===== src/rtl/execute_pipe.sv =====
// execute_pipe: single-issue execute stage with registered output and a serial radix-2 multiplier.
module execute_pipe #(
  parameter int XLEN = 32
) (
  input  logic            clk,
  input  logic            reset,
  input  logic            flush,
  input  logic            in_valid,
  output logic            in_ready,
  input  logic [XLEN-1:0] pc,
  input  logic [XLEN-1:0] read_data1,
  input  logic [XLEN-1:0] read_data2,
  input  logic [XLEN-1:0] imm,
  input  logic            ALUSrc,
  input  logic            Branch,
  input  logic [2:0]      funct3,
  input  logic [6:0]      funct7,
  output logic            out_valid,
  input  logic            out_ready,
  output logic [XLEN-1:0] ALU_result,
  output logic            branch_taken,
  output logic [XLEN-1:0] branch_target,
  output logic            illegal
);
  localparam int SW = $clog2(XLEN);
  localparam int CW = SW + 1;
  typedef enum logic {IDLE, MUL} state_t;
  state_t state_q, state_d;
  logic [CW-1:0] cnt_q, cnt_d;
  logic [2*XLEN-1:0] mcand_q, mcand_d, acc_q, acc_d, prod;
  logic [XLEN-1:0] mplier_q, mplier_d, tgt_q, tgt_d;
  logic neg_q, neg_d, hi_q, hi_d;
  logic out_valid_q, out_valid_d, taken_q, taken_d, illegal_q, illegal_d;
  logic [XLEN-1:0] result_q, result_d, target_q, target_d;
  logic [XLEN-1:0] op2, sra, alu_res, mag_a, mag_b, mul_res;
  logic [SW-1:0] sh;
  logic is_m, mul_go, accept, eq, lt, ltu, br_tk, br_ill, a_neg, b_neg;
  assign in_ready = (state_q == IDLE) & (!out_valid_q | out_ready) & !flush & !reset;
  assign accept = in_valid & in_ready;
  assign op2 = ALUSrc ? imm : read_data2;
  assign sh = op2[SW-1:0];
  assign sra = $signed(read_data1) >>> sh;
  assign is_m = (funct7 == 7'b0000001) & !Branch;
  assign mul_go = is_m & !ALUSrc & !funct3[2];
  assign eq = read_data1 == read_data2;
  assign lt = $signed(read_data1) < $signed(read_data2);
  assign ltu = read_data1 < read_data2;
  assign br_ill = funct3[2:1] == 2'b01;
  // MULH and MULHSU treat rs1 as signed; only MULH treats rs2 as signed
  assign a_neg = (funct3[1] ^ funct3[0]) & read_data1[XLEN-1];
  assign b_neg = (funct3[1:0] == 2'b01) & read_data2[XLEN-1];
  assign mag_a = a_neg ? -read_data1 : read_data1;
  assign mag_b = b_neg ? -read_data2 : read_data2;
  assign prod = neg_q ? -acc_q : acc_q;
  assign mul_res = hi_q ? prod[2*XLEN-1:XLEN] : prod[XLEN-1:0];
  assign out_valid = out_valid_q;
  assign ALU_result = result_q;
  assign branch_taken = taken_q;
  assign branch_target = target_q;
  assign illegal = illegal_q;
  always_comb begin
    alu_res = '0;
    case (funct3)
      3'b000: alu_res = (!ALUSrc && funct7[5]) ? read_data1 - op2 : read_data1 + op2;
      3'b001: alu_res = read_data1 << sh;
      3'b010: alu_res = {{(XLEN-1){1'b0}}, $signed(read_data1) < $signed(op2)};
      3'b011: alu_res = {{(XLEN-1){1'b0}}, read_data1 < op2};
      3'b100: alu_res = read_data1 ^ op2;
      3'b101: alu_res = funct7[5] ? sra : read_data1 >> sh;
      3'b110: alu_res = read_data1 | op2;
      3'b111: alu_res = read_data1 & op2;
      default: alu_res = '0;
    endcase
  end
  always_comb begin
    br_tk = 1'b0;
    case (funct3)
      3'b000: br_tk = eq;
      3'b001: br_tk = !eq;
      3'b100: br_tk = lt;
      3'b101: br_tk = !lt;
      3'b110: br_tk = ltu;
      3'b111: br_tk = !ltu;
      default: br_tk = 1'b0;
    endcase
  end
  always_comb begin
    state_d = state_q;
    cnt_d = cnt_q;
    mcand_d = mcand_q;
    mplier_d = mplier_q;
    acc_d = acc_q;
    neg_d = neg_q;
    hi_d = hi_q;
    tgt_d = tgt_q;
    out_valid_d = out_valid_q;
    result_d = result_q;
    taken_d = taken_q;
    target_d = target_q;
    illegal_d = illegal_q;
    if (flush) begin
      out_valid_d = 1'b0;
      state_d = IDLE;
      cnt_d = '0;
    end else begin
      if (out_valid_q && out_ready) out_valid_d = 1'b0;
      if (state_q == MUL) begin
        if (cnt_q != CW'(XLEN)) begin
          acc_d = acc_q + (mplier_q[0] ? mcand_q : '0);
          mcand_d = mcand_q << 1;
          mplier_d = mplier_q >> 1;
          cnt_d = cnt_q + 1'b1;
        end else if (!out_valid_q || out_ready) begin
          out_valid_d = 1'b1;
          result_d = mul_res;
          taken_d = 1'b0;
          target_d = tgt_q;
          illegal_d = 1'b0;
          state_d = IDLE;
          cnt_d = '0;
        end
      end
      if (accept && mul_go) begin
        state_d = MUL;
        cnt_d = '0;
        acc_d = '0;
        mcand_d = {{XLEN{1'b0}}, mag_a};
        mplier_d = mag_b;
        neg_d = a_neg ^ b_neg;
        hi_d = funct3[1:0] != 2'b00;
        tgt_d = pc + imm;
      end else if (accept) begin
        out_valid_d = 1'b1;
        result_d = (Branch || is_m) ? '0 : alu_res;
        taken_d = Branch & br_tk & !br_ill;
        target_d = pc + imm;
        illegal_d = Branch ? br_ill : is_m;
      end
    end
  end
  always_ff @(posedge clk) begin
    if (reset) begin
      state_q <= IDLE;
      cnt_q <= '0;
      mcand_q <= '0;
      mplier_q <= '0;
      acc_q <= '0;
      neg_q <= 1'b0;
      hi_q <= 1'b0;
      tgt_q <= '0;
      out_valid_q <= 1'b0;
      result_q <= '0;
      taken_q <= 1'b0;
      target_q <= '0;
      illegal_q <= 1'b0;
    end else begin
      state_q <= state_d;
      cnt_q <= cnt_d;
      mcand_q <= mcand_d;
      mplier_q <= mplier_d;
      acc_q <= acc_d;
      neg_q <= neg_d;
      hi_q <= hi_d;
      tgt_q <= tgt_d;
      out_valid_q <= out_valid_d;
      result_q <= result_d;
      taken_q <= taken_d;
      target_q <= target_d;
      illegal_q <= illegal_d;
    end
  end
endmodule


===== config.mk =====
export PLATFORM = asap7
export DESIGN_NAME = execute_pipe
export DESIGN_NICKNAME = d
export VERILOG_FILES = /design/src/rtl/execute_pipe.sv
export SDC_FILE = /design/constraint.sdc
export NUM_CORES = 2
export LEC_CHECK = 0
export BUFFER_PORTS_ARGS = -buffer_cell BUFx4_ASAP7_75t_R
export CAP_MARGIN = 10
export CORE_ASPECT_RATIO = 0.5
export CORE_UTILIZATION = 50
export CORNER = BC
export DETAILED_ROUTE_END_ITERATION = 6
export PLACE_DENSITY = 0.79
export SYNTH_ARGS = -nofsm -noshare
export SYNTH_HDL_FRONTEND = slang
export SYNTH_SLANG_ARGS = --single-unit

===== constraint.sdc =====
# times in ps, capacitances in fF
create_clock -name clk -period 1800 [get_ports clk]
set_input_delay 90 -clock clk [delete_from_list [all_inputs] [get_ports clk]]
set_output_delay 90 -clock clk [all_outputs]
set_load 0.5 [all_outputs]

# ---- Word level (Yosys, flattened, before mapping)
# Cells that the tools add are included.
dict set report classes {
  add_sub_neg 8
  n_lt_le_gt_ge 4
  n_eq_ne 12
  n_shift 3
  n_mux 53
  bitwise 19
  reduce_logical 25
}
# operator count
set op_table {}
lappend op_table {{$mux 32} 20}
lappend op_table {{$mux 64} 8}
lappend op_table {{$pmux 32 s8} 1}
lappend op_table {{$lt 32x32->1} 4}
lappend op_table {{$add 32x32->32} 2}
lappend op_table {{$add 64x64->64} 1}
lappend op_table {{$neg 32->32} 2}
lappend op_table {{$neg 64->64} 1}
lappend op_table {{$and 32x32->32} 1}
lappend op_table {{$eq 32x32->1} 1}
lappend op_table {{$or 32x32->32} 1}
lappend op_table {{$shl 32x5->32} 1}
lappend op_table {{$shr 32x5->32} 1}
lappend op_table {{$sshr 32x5->32} 1}
lappend op_table {{$sub 32x32->32} 1}
lappend op_table {{$xor 32x32->32} 1}
lappend op_table {{$mux 1} 21}
lappend op_table {{$eq 3x3->1 const B} 4}
lappend op_table {{$mux 6} 2}
lappend op_table {{$and 1x1->1} 11}
lappend op_table {{$logic_not 1->1} 10}
lappend op_table {{$reduce_bool 2->1} 4}
lappend op_table {{$eq 7x1->1 const B} 1}
lappend op_table {{$add 6x1->6 const B} 1}
lappend op_table {{other kinds (15)} 23}
dict set report totals {
  ff_bits 268
  inputBits 145
  output_inout_bits 68
  word_cells 137
}

# ---- Longest topological paths before layout
dict set report logic_depth {
  word_depth 9
  mapped_depth 25
  mapped_depth_nobuf 15
}

# ---- Least setup slack after synthesis
# OpenSTA, ideal clock, no wires.
dict set report synth_timing {
  path_kind {flip-flop to flip-flop}
  startpoint {register mplier_q[0]}
  endpoint {register acc_q[40]}
  setup_time_ps 15.1
  t_arrival_ps 597.4
  required_time_ps 1784.9
  setup_slack_ps 1187.5
  stages_incl_launch_ff 26
  path_buffers 10
  synth_period_minus_slack_ps 612.5
  path_cell_list {DFFHQNx1 > BUFx2 > BUFx2 > BUFx2 > BUFx2 > BUFx2 > BUFx2 > BUFx2 > BUFx2 > BUFx2 > BUFx2 > OR3x1 > FAx1 > INVx1 > OA21x2 > OR3x1 > AO33x2 > AO221x1 > OA21x2 > OA31x2 > OA21x2 > OA21x2 > OA21x2 > XNOR2x2 > AO21x1 > OA21x2}
}
dict set report synth_between {
  elab_chain_len 5
}
# element line_no
set synth_rtl {}
lappend synth_rtl {{start: declaration} 31} ;# logic [XLEN-1:0] mplier_q, mplier_d, tgt_q, tgt_d;
lappend synth_rtl {{start signal: assignment} 160} ;# mplier_q <= mplier_d;
lappend synth_rtl {{$mux 64} 109} ;# acc_d = acc_q + (mplier_q[0] ? mcand_q : '0);
lappend synth_rtl {{$add 64x64->64} 109}
lappend synth_rtl {{$mux 64} 108} ;# if (cnt_q != CW'(XLEN)) begin
lappend synth_rtl {{$mux 64} 107} ;# if (state_q == MUL) begin
lappend synth_rtl {{$mux 64} 123} ;# if (accept && mul_go) begin
lappend synth_rtl {{end signal: assignment} 147} ;# acc_q <= '0;
lappend synth_rtl {{end signal: assignment} 161} ;# acc_q <= acc_d;
lappend synth_rtl {{end: declaration} 30} ;# logic [2*XLEN-1:0] mcand_q, mcand_d, acc_q, acc_d, prod;
# No other way between the ends. The select of a mux whose other input is x is not followed.
# A chain may end at the register's enable or synchronous reset.

# ---- Worst setup path after layout
dict set report layout_timing {
  startpoint {input port reset}
  endpoint {register acc_q[57]}
}
dict set report layout_between {
  elab_chain_len 6
  elab_cells_between_ends 8
  classes_between {mux (1); bitwise (2); reduce/logical (5)}
}
# element line_no
set layout_rtl {}
lappend layout_rtl {{start: declaration} 6} ;# input logic reset,
lappend layout_rtl {{$logic_not 1->1} 38} ;# assign in_ready = (state_q == IDLE) & (!out_valid_q | out_ready) & !flush & !reset;
lappend layout_rtl {{$and 1x1->1} 38}
lappend layout_rtl {{$and 1x1->1} 39} ;# assign accept = in_valid & in_ready;
lappend layout_rtl {{$logic_and 1x1->1} 123}
lappend layout_rtl {{$reduce_bool 2->1 (no line)} --}
lappend layout_rtl {{$reduce_and 3->1 (no line)} --}
# Parallel ways exist; a longest one is shown, timed or not.

==> impl_metrics.json <==
{
  "status": "finished clean",
  "grt_pass1_vias": 39552,
  "htreeDepth": 1,
  "cts_tree": "done",
  "final_max_slew_viol_count": 0,
  "period_share": 0.370,
  "worst_slew_pin_slew_ps": 243,
  "cp_data_arrival_time_ps": 712,
  "fin_crit_ps": 666,
  "clock_path_buffers": 3,
  "cts_hold_buffers": 0,
  "relSlewSlack": 0.241,
  "fmax_ghz": 1.50,
  "critical_path_required_ps": 1846,
  "maxCapViolations": 0,
  "viasPerCell": 9.76,
  "die_width_um": 47.8,
  "grt_max_degree": 147,
  "place_congestion": 0.687,
  "cts_buffers": 16,
  "clockRootBuffer": "BUFx16f",
  "ant_nets": 0,
  "synthesis.area_um2": 524,
  "finClkSkew_ps": 9.22,
  "num_vias": 46727,
  "crit_path_end_kind": "flip-flop",
  "die_area_um2": 1190,
  "setup_viol": 0,
  "detailed_place_hpwl_um": 12000,
  "ys_warn_count": 1,
  "synth_ff_type": "DFFHQNx1",
  "syn_nets": 4897,
  "gr-total-overflow": 0,
  "core-area_um2": 1040,
  "fin_setup_tns_ps": 0,
  "drtPass1Iterations": 5,
  "finalHoldViolCount": 0,
  "drc": 0,
  "fin_nets": 4713,
  "cp-start-kind": "input pin",
  "netlist_instances": 4750,
  "cts_sinks": 268,
  "power_density_nw_per_um2": 1540,
  "async_reset_ff_frac": 0,
  "ir_worst_vdd_v": 0.00107,
  "final_layout_size_suffix_gt1_frac": 0.420,
  "grt_util_all_layers": 0.152,
  "place_inst": 4757,
  "start_util": 0.505,
  "design.portCount": 213,
  "yosys.cell_types.count": 43,
  "areaGrowthSynthToFinish_pct": 1.61,
  "fin_cells": 4787,
  "grt_pass1_wl_um": 22800,
  "wl_per_cell_um": 3.31,
  "synth-seq-cells": 268,
  "n_antenna_cell": 0,
  "leakagePower_nw": 387,
  "min-delay-path-class": "reg -> reg",
  "rsz0062_at_grt": "false",
  "path_max_fanout": 37,
  "clk_pin_slew_ps": 15,
  "clkLatencyLatePin_ps": 65,
  "cts_resized": 0,
  "wl_um": 15800,
  "final_cell_mix": "AO21x1, AND2x2, INVx1",
  "final_common_cell": "AO21x1",
  "cts_setup_buffers": 0,
  "core.rowCount": 84,
  "drtIter0Drc": 1498,
  "die_h_um": 24.9,
  "yosysSeqAreaShare": 0.149,
  "avgSynthCellArea_um2": 0.110,
  "crit_type": "in -> reg",
  "io_buffers": 212
}
[metal layers]
layer / GRT usage / wire, um
M7: 0.00246 / 28
M6: 0.00193 / 36
M5: 0.0374 / 661
M4: 0.0526 / 2820
M3: 0.303 / 7430
M2: 0.343 / 4860
[stage by stage]
step	instance area [um2]	utilization	power, mW	worst slack (ps)	hold WS, ps
after floorplan	524	-	0.524	1188	33.7
final	532	0.513	0.817	1134	34.9
after global routing	532	0.513	0.828	1131	35.0
after CTS	532	0.512	0.808	1181	34.9
after global placement	522	0.503	0.575	1119	34.5
after detailed placement	522	0.503	0.578	1120	34.6
[synth_stat cells, drive strengths merged (87+ instances only)]
library cell    n  share of area
AO21          669           0.11
BUF           438          0.061
AND2          371          0.062
INV           315          0.026
XNOR2         311          0.095
OA21          282          0.055
DFFHQN        268           0.15
OR3           227          0.038
NAND2         222          0.037
OA211         222          0.049
AND3          177          0.030
OR2           168          0.028
MAJ           164          0.041
NOR2          147          0.025
OAI21         117          0.026
OR4            89          0.017
AOI21          87          0.019
[registers in the layout (all words and copies together), names as in the netlist, 6 cells and up]
register	count
acc_q	64
mcand_q	64
ALU_result	32
branch_target	32
mplier_q	32
tgt_q	32
cnt_q	6
[worst max-delay path, stage by stage]
cell     delay [ps]
BUFx4            27
NOR2x1           46
AND3x1           29
NAND2x1          20
OR2x2            65
OA21x2           34
OR3x1            81
OR2x2            80
BUFx3            59
OR4x1            46
AND4x1           15
OAI22x1          11
[final timing paths]
kind,from,to,slack [ps],cells after the start
hold / removal,mplier_q[23],mplier_q[23],35,1
setup / recovery,reset,acc_q[57],1134,12
setup reg to reg,state_q,acc_q[57],1187,10
hold reg to reg,mplier_q[23],mplier_q[23],35,1
[final cells by class]
cell class	count	area, um2
Clock inverter	5	1.22
Clock buffer	23	8.57
Timing Repair Buffer	236	24.3
Multi-Input combinational cell	3729	400
Sequential cell	268	78.2
Tap cell	211	6.15
Inverter	315	13.8
Fill cell	5144	505
[logic make-up after synthesis]
logic type / Yosys count / synth area share
and+or+nand+nor: 1518 / 0.262
AOI/OAI and AO/OA: 1669 / 0.344
adders and majority gates: 166 / 0.0419
buffers and inverters: 753 / 0.0875
DFF: 268 / 0.149
xor gates and xnor gates: 376 / 0.115
[where the power goes]
group	switching, mW	total, mW	leakage (nW)	internal [mW]
Clock	0.0928	0.238	9.37	0.145
Combinational	0.167	0.338	333	0.171
Sequential	0.00988	0.241	44.2	0.231
Total	0.269	0.817	387	0.547
(Power assumes the default switching activity.)
